[src/rtl/cache_ahb_sl_master.sv]
// ---------------------------------------------------------------------------
// cache_ahb_sl_master : flash-side AHB-Lite SINGLE-word read master for the cache
// Rev 1.0 : initial release
// ---------------------------------------------------------------------------
`default_nettype none

module cache_ahb_sl_master #(
  parameter logic [3:0]  HPROT_VAL = 4'b0011,
  parameter logic [31:0] ERR_DATA  = 32'hDEAD_BEEF
) (
  input  logic        i_hclk,
  input  logic        i_hnreset,
  input  logic        i_sl_en,
  input  logic [29:0] i_sl_addr,
  output logic        o_sl_ready,
  output logic [31:0] o_sl_rdata,
  output logic        o_sl_err,
  output logic [31:0] o_m_haddr,
  output logic [1:0]  o_m_htrans,
  output logic        o_m_hwrite,
  output logic [2:0]  o_m_hsize,
  output logic [2:0]  o_m_hburst,
  output logic [3:0]  o_m_hprot,
  input  logic        i_m_hready,
  input  logic        i_m_hresp,
  input  logic [31:0] i_m_hrdata
);

  typedef enum logic [1:0] {
    S_IDLE = 2'd0,
    S_ADDR = 2'd1,
    S_DATA = 2'd2,
    S_ERR2 = 2'd3
  } state_t;

  state_t      r_state;
  state_t      w_state_nxt;
  logic [29:0] r_addr;
  logic [29:0] r_pend_addr;
  logic        r_pend_vld;
  logic [31:0] r_rdata;

  logic        w_done;
  logic        w_err;
  logic        w_ready;
  logic [31:0] w_rdata;
  logic        w_issue;
  logic [29:0] w_issue_addr;

  always_comb begin
    w_state_nxt = r_state;
    w_done      = 1'b0;
    w_err       = 1'b0;
    w_ready     = 1'b0;
    w_rdata     = r_rdata;
    case (r_state)
      S_IDLE: begin
        w_ready = ~r_pend_vld;
        if (i_sl_en || r_pend_vld) w_state_nxt = S_ADDR;
      end
      S_ADDR: begin
        if (i_m_hready) w_state_nxt = S_DATA;
      end
      S_DATA: begin
        if (i_m_hready) begin
          w_done = 1'b1;
          w_err  = i_m_hresp;
        end else if (i_m_hresp) begin
          w_state_nxt = S_ERR2;
        end
      end
      S_ERR2: begin
        w_done = 1'b1;
        w_err  = 1'b1;
      end
      default: w_state_nxt = S_IDLE;
    endcase
    // Completion passes data straight through so the controller sees it this cycle
    if (w_done) begin
      w_ready     = 1'b1;
      w_rdata     = w_err ? ERR_DATA : i_m_hrdata;
      w_state_nxt = (i_sl_en || r_pend_vld) ? S_ADDR : S_IDLE;
    end
  end

  // A fresh request always beats the pending one: it is the demand miss
  assign w_issue      = ((r_state == S_IDLE) || w_done) && (i_sl_en || r_pend_vld);
  assign w_issue_addr = i_sl_en ? i_sl_addr : r_pend_addr;

  always_ff @(posedge i_hclk or negedge i_hnreset) begin
    if (!i_hnreset) begin
      r_state     <= S_IDLE;
      r_addr      <= 30'd0;
      r_pend_addr <= 30'd0;
      r_pend_vld  <= 1'b0;
      r_rdata     <= 32'd0;
    end else begin
      r_state <= w_state_nxt;
      if (w_issue) begin
        r_addr     <= w_issue_addr;
        r_pend_vld <= 1'b0;
      end else if (i_sl_en) begin
        r_pend_addr <= i_sl_addr;
        r_pend_vld  <= 1'b1;
      end
      if (w_done) r_rdata <= w_rdata;
    end
  end

  assign o_sl_ready = w_ready;
  assign o_sl_rdata = w_rdata;
  assign o_sl_err   = w_err;
  assign o_m_haddr  = {r_addr, 2'b00};
  assign o_m_htrans = (r_state == S_ADDR) ? 2'b10 : 2'b00;
  assign o_m_hwrite = 1'b0;
  assign o_m_hsize  = 3'b010;
  assign o_m_hburst = 3'b000;
  assign o_m_hprot  = HPROT_VAL;

endmodule

`default_nettype wire
[config.mk]
export PLATFORM = asap7
export DESIGN_NAME = cache_ahb_sl_master
export DESIGN_NICKNAME = d
export VERILOG_FILES = /design/src/rtl/cache_ahb_sl_master.sv
export SDC_FILE = /design/constraint.sdc
export NUM_CORES = 1
export LEC_CHECK = 0
export ABC_AREA = 1
export BUFFER_PORTS_ARGS = -buffer_cell BUFx2_ASAP7_75t_R
export CORE_MARGIN = 1
export CORE_UTILIZATION = 45
export CORNER = TC
export DETAILED_ROUTE_END_ITERATION = 10
export HOLD_SLACK_MARGIN = 15.0
export PLACE_DENSITY_LB_ADDON = 0.25
export RECOVER_POWER = 50
export REMOVE_ABC_BUFFERS = 1
export SLEW_MARGIN = 0
export SYNTH_ARGS = -nofsm -noshare
export SYNTH_HDL_FRONTEND = slang
export SYNTH_SLANG_ARGS = --single-unit
[constraint.sdc]
# times in ps, capacitances in fF
create_clock -name i_hclk -period 310 [get_ports i_hclk]
set_input_delay 31 -clock i_hclk [delete_from_list [all_inputs] [get_ports i_hclk]]
set_output_delay 31 -clock i_hclk [all_outputs]
set_load 5 [all_outputs]
Yosys cells after proc, flatten, opt, wreduce, memory -nomap -nowiden

Cells that the tools add are included.

Input bits: 67
Register bits after elaboration: 95
Word-level logic and storage cells: 39
Output and inout port bits: 79

Reductions and logical operators: 7
Bitwise operators: 1
Multiplexer cells: 19
Eq/ne operators: 7

Operator list:

| cell                                                            | count |
|---|---|
| 32-bit two-way mux                                              | 2 |
| 30-bit two-way mux                                              | 1 |
| 2-bit two-way mux                                               | 6 |
| 3-bit inequality test, second input constant                    | 4 |
| 1-bit two-way mux                                               | 7 |
| 2-bit case mux with 3 select lines                              | 1 |
| 5-bit AND reduction                                             | 1 |
| 2-bit == test, second input constant                            | 2 |
| 1-bit case mux with 2 select lines                              | 2 |
| 4-bit nonzero test                                              | 1 |
| 2-bit by 1-bit == test with 1-bit output, second input constant | 1 |
| 2-bit zero test                                                 | 1 |
| 1-bit logical OR                                                | 2 |
| 2-bit nonzero test                                              | 1 |
| 1-bit logical AND                                               | 1 |
| 1-bit NOT                                                       | 1 |

Longest topological paths before layout

Gate-level depths: netlist of run 1.

Word-level depth: 5
Mapped depth: 7
Depth with buffers taken out: 6

Worst setup path before layout of run 1

No wires, ideal clock.

Path type: reg-to-output
Start: register r_state[0]
End: output port o_sl_rdata[10]
Data required time: 279.0 ps
Cell stages (with the launch flop): 7
Path slack: 57.2 ps
Buffers on the path: 1
Arrival time: 221.8 ps
Cells stage by stage: DFFASRHQNx1 -> INVx1 -> NOR2x1 -> INVx1 -> BUFx3 -> OAI21x1 -> OAI21x1

Word-level cells in the longest chain between the ends: 4
Elaborated cells on any way between the ends: 6
Those cells by class: 2 x eq/ne; 4 x mux

RTL lines:

| what                               | line | source |
|---|---|---|
| from (decl)                        | 36   | `state_t r_state;` |
| from (signal assigned)             | 98   | `r_state <= w_state_nxt;` |
| 2-bit == test                      | 56   | `case (r_state)` |
| 1-bit case mux with 2 select lines | 56   |  |
| 32-bit two-way mux                 | 81   | `w_rdata = w_err ? ERR_DATA : i_m_hrdata;` |
| 32-bit two-way mux *               | 79   | `if (w_done) begin` |
| to (decl)                          | 16   | `output logic [31:0] o_sl_rdata,` |

Every way passes the cells marked *; elsewhere a longest branch is shown, timed or not.

Final worst setup path of run 1

Start: register r_state[0]
End: output port o_sl_rdata[31]

Same word-level chain as after synthesis.

==> impl_metrics.csv, run 1 <==
group,metric,value,unit
timing,setup_viol,33,
status,violations,"setup timing",
finish,fillCellCount,820,
critical_path,regToRegSetupSlack,0.3,ps
placed_design,place.gp.congestion,0.5683,
global_route,grt_pass1_wl,2.777,mm
timing,fmax,3101,MHz
timing,period_minus_slack,322.4,ps
critical_path,worstSetupEndpointType,"output pin",
timing,fin_crit_sh,1.040,
floorplan,die_w,15.38,µm
synth,synth_area_leaders,"DFFASRHQNx1, NAND2x1, OAI21x1",
floorplan,ios,146,
placed_design,dp_hpwl,1.098,mm
clocking,clkSinkCount,95,
global_route,grtUsageTotal,0.09129,
synth,synth_area,80.51,µm²
finish,synthToLayoutAreaGrowth,38.52,%
critical_path,required,279,ps
route,dr_total_vias,6171,
status,status,"complete, but fails checks",
clocking,cts-root-buf,"BUFx4",
critical_path,cp-start-kind,"flip-flop",
synth,ys_seq_elements,95,
global_route,gr-total-overflow,0,
timing,fin_ws,-12.45,ps
route,routedWlPerCell,1.699,µm
global_route,grt_start_max_net_pins,61,
clocking,clk_pin_slew,31,ps
placed_design,place_area,95.66,µm²
synth,yosys_warnings,1,
synth,yosysTopAreaCellShare,0.4473,
route,drt_pass1_iterations,3,
finish,antenna-diode-count,0,
clocking,cts_buffer_depth,2,
timing,skew,5.434,ps
timing,hold_viol,0,
synth,synth.distinct_cells,18,
finish,fin_area,111.5,µm²
placed_design,dpl_worst_slack,21.37,ps
global_route,grt_pass1_vias,5915,
placed_design,port_buffers,131,
critical_path,crit_type,"reg -> out",
clocking,cts_max_level,3,
critical_path,worst_ep_arrival_time,291,ps
clocking,insertion_delay,67,ps
floorplan,die_h,15.38,µm
pwr,power.static_leakage,0.07870,µW
synth,syn_inst,574,
finish,nNetsFinal,1007,
route,drt_iter0_markers,99,
critical_path,critPathMaxFanout,10,
route,drc,0,
synth,ys_seq_area_frac,0.4473,
timing,rsz0062_at_grt,"yes",
timing,relSlewSlack,0.3630,
floorplan,core,176.5,µm²
route,vias_per_cell,5.917,
clocking,cts_tree,"done",
min_path,hold_path_class,"in -> reg",
timing,tightest_slew,203.9,ps
timing,drv_slew,0,
synth,avgSynthCellArea,0.1403,µm²
floorplan,rows,49,
pwr,pwr_density_cell,24060,mW/mm²
clocking,cts_inserted_buffers,9,
flow_run,cap_violations,0,
floorplan,start_util,0.4563,
finish,drive_above_1_share,0.4148,
pwr,peakVddDrop,8.663,mV
floorplan,dieArea,236.4,µm²
route,wirelength,1.772,mm
route,ant_nets,0,
synth,yosys.area.top_type,"DFFASRHQNx1",
-- cells in the final DEF (no fill, tap or decap), types with 4 or more instances in the layout --
cell and instances:
AO21x1 48, TIEHIx1 98, TIELOx1 11, BUFx2 204
NAND2x1 124, BUFx12f 9, NOR2x2 9, DFFASRHQNx1 95
BUFx4 11, BUFx4f 4, INVx4 4, NOR2x1 33
NAND2x2 59, AND2x2 9, INVx1 65, BUFx6f 5
OAI21x1 75, BUFx3 69
-- cells by family (layout without fill, tap and decap cells) --
group	after synthesis	in the layout	share of synthesized area
DFF	95	95	0.4473
buffers and inverters	115	379	0.08747
and+or+nand+nor	236	236	0.2992
AOI/OAI and AO/OA	126	126	0.1650
other	2	109	0.001087
-- repair_timing --
item / 4_1_cts / 5_1_grt
hold endpoints to repair: 158 / 3
setup buffers: 27 / 9
setup endpoints to repair: 32 / 33
resized for setup: 58 / 27
cloned: 6 / 3
hold buffers: 100 / 3
pin swaps: 24 / 7
-- report_power, final --
part	internal (µW)	total (µW)	switching (µW)	leakage [µW]
clock network	73.4	203	130	0.00195
registers	603	721	118	0.0162
logic	715	1760	1040	0.0606
total	1390	2680	1290	0.0787
-- metrics by stage --
step                TNS [ps]  total power (µW)  instances    util  hold WS, ps
global placement           0              2185        879  0.5421        38.69
finish                -227.9              2683       1043  0.6320        22.29
global route          -656.8              2780       1043  0.6320        16.21
CTS                   -232.1              2606       1028  0.6187        15.39
detailed placement         0              2206        879  0.5421        39.03
floorplan             -57765              1881        634       -        9.837
-- layer usage --
metal  wire, µm  vias up  share of wire  track usage
M1            -     2359              -            -
M5           71        0          0.040      0.03029
M6            0        0              0            0
M4          177       73           0.10      0.02743
M7            0        -              0            0
M2          621     3378           0.35       0.1961
M3          901      361           0.51       0.1910
-- critical path, stage by stage, from the launching register on --
cell	delay (ps)
DFFASRHQNx1	77
AOI21x1	25
BUFx6f	29
BUFx4	42
OAI21x1	19
BUFx3	28
-- layout make-up --
class	instances	area, µm²	area share
timing repair buffer	295	25.31	0.2270
tie	109	4.768	0.04275
tap	98	2.858	0.02562
sequential	95	36.01	0.3229
clock buffer	10	1.094	0.009805
multi-input combinational	362	37.89	0.3398
clock inverter	6	0.5395	0.004837
inverter	68	3.047	0.02732
-- worst paths after layout --
check	start	to	cells past startpoint
hold reg to reg	r_rdata[0]	r_rdata[0]	1
max in group asynchronous	i_hnreset	r_addr[21]	5
min in group asynchronous	i_hnreset	r_pend_addr[1]	5
setup / recovery	r_state[0]	o_sl_rdata[31]	5
setup reg to reg	r_state[0]	r_addr[4]	8
hold / removal	i_m_hrdata[12]	r_rdata[12]	5
-- flip-flops by register name, summed over array words and instances (netlist names) --
register,flops
r_pend_vld,1
r_rdata,32
r_addr,30
r_pend_addr,30
r_state,2
-- synth_stat cells --
library cell and instances:
BUFx6f 7, AO21x1 48, NAND2x2 59, INVx2 1, DFFASRHQNx1 95, OAI21x1 75, BUFx2 34, INVx1 67
BUFx3 5, AND3x1 2, NOR2x1 42, TIELOx1 1, OA21x2 1, TIEHIx1 1, AND2x2 9, BUFx5 1
AOI21x1 2, NAND2x1 124
Note: power is estimated with default switching activity, not from simulation.
==> run 2: changes to the inputs <==
--- a/config.mk
+++ b/config.mk
@@ -17,2 +17,3 @@
 export REMOVE_ABC_BUFFERS = 1
+export SKIP_LAST_GASP = 1
 export SLEW_MARGIN = 0
--- a/constraint.sdc
+++ b/constraint.sdc
@@ -4,2 +4,2 @@
 set_output_delay 31 -clock i_hclk [all_outputs]
-set_load 5 [all_outputs]
+set_load 1 [all_outputs]
==> run 2 against run 1 <==
  * The run now ends clean
  * Sequential power is 1% lower
  * Register-to-register slack better by 16 ps
  * Combinational power is 20% lower
  * Core utilization is 1.9 points lower
  * Worst setup slack better by 17 ps
  * Final cell count is 2.7% lower
  * Via count is 4.0% lower
  * Worst hold slack worse by 3.0 ps
  * Non-clock buffer count is 28 lower
  * Critical path type unchanged
  * Largest cell class unchanged
  * Largest power group unchanged
==> impl_metrics.csv, run 2 (synthesis results as in run 1) <==
group,metric,value,unit
status,status,"completed",
critical_path,critPathMaxFanout,11,
finish,final_common_cell,"BUFx2",
timing,rsz0062_at_grt,"yes",
finish,drive_above_1_share,0.3871,
timing,fmax,3274,MHz
global_route,grt_pass1_vias,5852,
placed_design,port_buffers,131,
clocking,cts_max_level,3,
clocking,cts_buffer_depth,2,
floorplan,rows,49,
timing,drv_slew,0,
pwr,pwr_density_cell,21850,mW/mm²
timing,setup_viol,0,
route,wirelength,1.694,mm
route,drt_pass1_iterations,3,
floorplan,die_h,15.38,µm
floorplan,die_w,15.38,µm
route,routedWlPerCell,1.669,µm
finish,layout.cells.most_common_list,"BUFx2, NAND2x1, TIEHIx1",
clocking,insertion_delay,65,ps
finish,reg_top3,"r_rdata x32, r_addr x30, r_pend_addr x30",
route,drc,0,
timing,fin_crit_sh,0.9852,
global_route,grt_start_max_net_pins,61,
route,dr_total_vias,5927,
timing,period_minus_slack,305.4,ps
clocking,clkSinkCount,95,
global_route,grtUsageTotal,0.08699,
clocking,cts-root-buf,"BUFx4",
timing,hold_viol,0,
finish,antenna-diode-count,0,
timing,relSlewSlack,0.4082,
global_route,gr-total-overflow,0,
min_path,hold_path_class,"in -> reg",
route,route.m3.wl,845,µm
clocking,cts_tree,"done",
flow_run,cap_violations,0,
route,wl_m2,596,µm
route,ant_nets,0,
pwr,power.static_leakage,0.07386,µW
route,vias_per_cell,5.839,
finish,fin_area,108.2,µm²
placed_design,place_area,95.43,µm²
critical_path,crit_type,"reg -> out",
finish,nNetsFinal,979,
floorplan,start_util,0.4563,
floorplan,dieArea,236.4,µm²
timing,tightest_slew,189.4,ps
timing,skew,3.732,ps
finish,largest_register_ffs,32,
placed_design,place.gp.congestion,0.5491,
global_route,grt_pass1_wl,2.659,mm
critical_path,worstSetupEndpointType,"output pin",
route,m4_length,184,µm
floorplan,core,176.5,µm²
critical_path,required,279,ps
clocking,clk_pin_slew,27,ps
finish,post-route-util,0.6133,
finish,synthToLayoutAreaGrowth,34.43,%
pwr,peakVddDrop,9.184,mV
finish,largest-register,"r_rdata",
clocking,cts_inserted_buffers,9,
critical_path,cp-start-kind,"flip-flop",
critical_path,worst_ep_arrival_time,274,ps
route,drt_iter0_markers,110,
placed_design,dp_hpwl,1.066,mm
floorplan,ios,146,
## run 2: changes by cell type in the layout (fill, tap and decap cells not counted), moves of 2 or more
cell	before	now
INVx5	2	0
BUFx10	1	3
NOR2x2	9	0
BUFx2	204	214
BUFx4	11	9
BUFx8	1	5
INVx4	4	0
BUFx12f	9	4
NOR2x1	33	42
BUFx3	69	37
## run 2: worst max-delay path: stages, from the launching register on
cell	delay (ps)
DFFASRHQNx1	73
AOI21x1	19
BUFx6f	27
BUFx24	30
BUFx12f	22
OAI21x1	12
BUFx3	21
## run 2: repair_timing
| item | CTS | global route |
|---|---|---|
| hold endpoints to repair | 133 | 3 |
| gates cloned | 3 | 3 |
| pin swaps | 7 | 11 |
| setup buffers | 12 | 15 |
| resized for setup | 7 | 28 |
| hold buffers | 89 | 3 |
| setup endpoints to repair | 32 | 32 |
## run 2: cell type report
type,count,area (µm²)
Clock buffer,15,1.997
Clock inverter,1,0.07290
Fill cell,863,68.23
Inverter,68,3.018
Multi-Input combinational cell,362,37.37
Sequential cell,95,36.01
Tap cell,98,2.858
Tie cell,109,4.768
Timing Repair Buffer,267,22.13
## run 2: final timing paths
| check | end | cells after the start | slack, ps | from |
|---|---|---|---|---|
| max | o_sl_rdata[13] | 6 | 5 | r_state[0] |
| min | r_rdata[4] | 4 | 19 | i_m_hrdata[4] |
| max reg2reg | r_pend_addr[5] | 8 | 16 | r_state[0] |
| min reg2reg | r_rdata[18] | 1 | 58 | r_rdata[18] |
| max in group asynchronous | r_pend_addr[13] | 4 | 210 | i_hnreset |
| min in group asynchronous | r_pend_addr[14] | 4 | 31 | i_hnreset |
## run 2: where the power goes
part / total (µW) / switching (µW) / internal, µW
clock: 239 / 119 / 121
sequential: 714 / 111 / 603
combinational: 1410 / 785 / 626
total: 2360 / 1010 / 1350
## run 2: per-stage QoR
step           total power [µW]  setup WS (ps)  std cells  hold WS [ps]  setup TNS, ps
6_report                   2364          4.583       1015         19.27              0
5_1_grt                    2464         -10.93       1015         15.21         -239.1
4_1_cts                    2301         0.4264        995         15.32              0
3_5_place_dp               1966          30.70        875         51.50              0
3_3_place_gp               1944          36.39        875         50.78              0
2_1_floorplan              1675         -636.0        634         9.837         -57116
## run 2: per-layer routing
| metal | GRT usage | up-vias | share of wire |
|---|---|---|---|
| M1 | - | 2303 | - |
| M2 | 0.1881 | 3230 | 0.35 |
| M3 | 0.1787 | 323 | 0.50 |
| M4 | 0.02999 | 71 | 0.11 |
| M5 | 0.02834 | 0 | 0.040 |
| M6 | 0 | 0 | 0 |
| M7 | 0 | - | 0 |
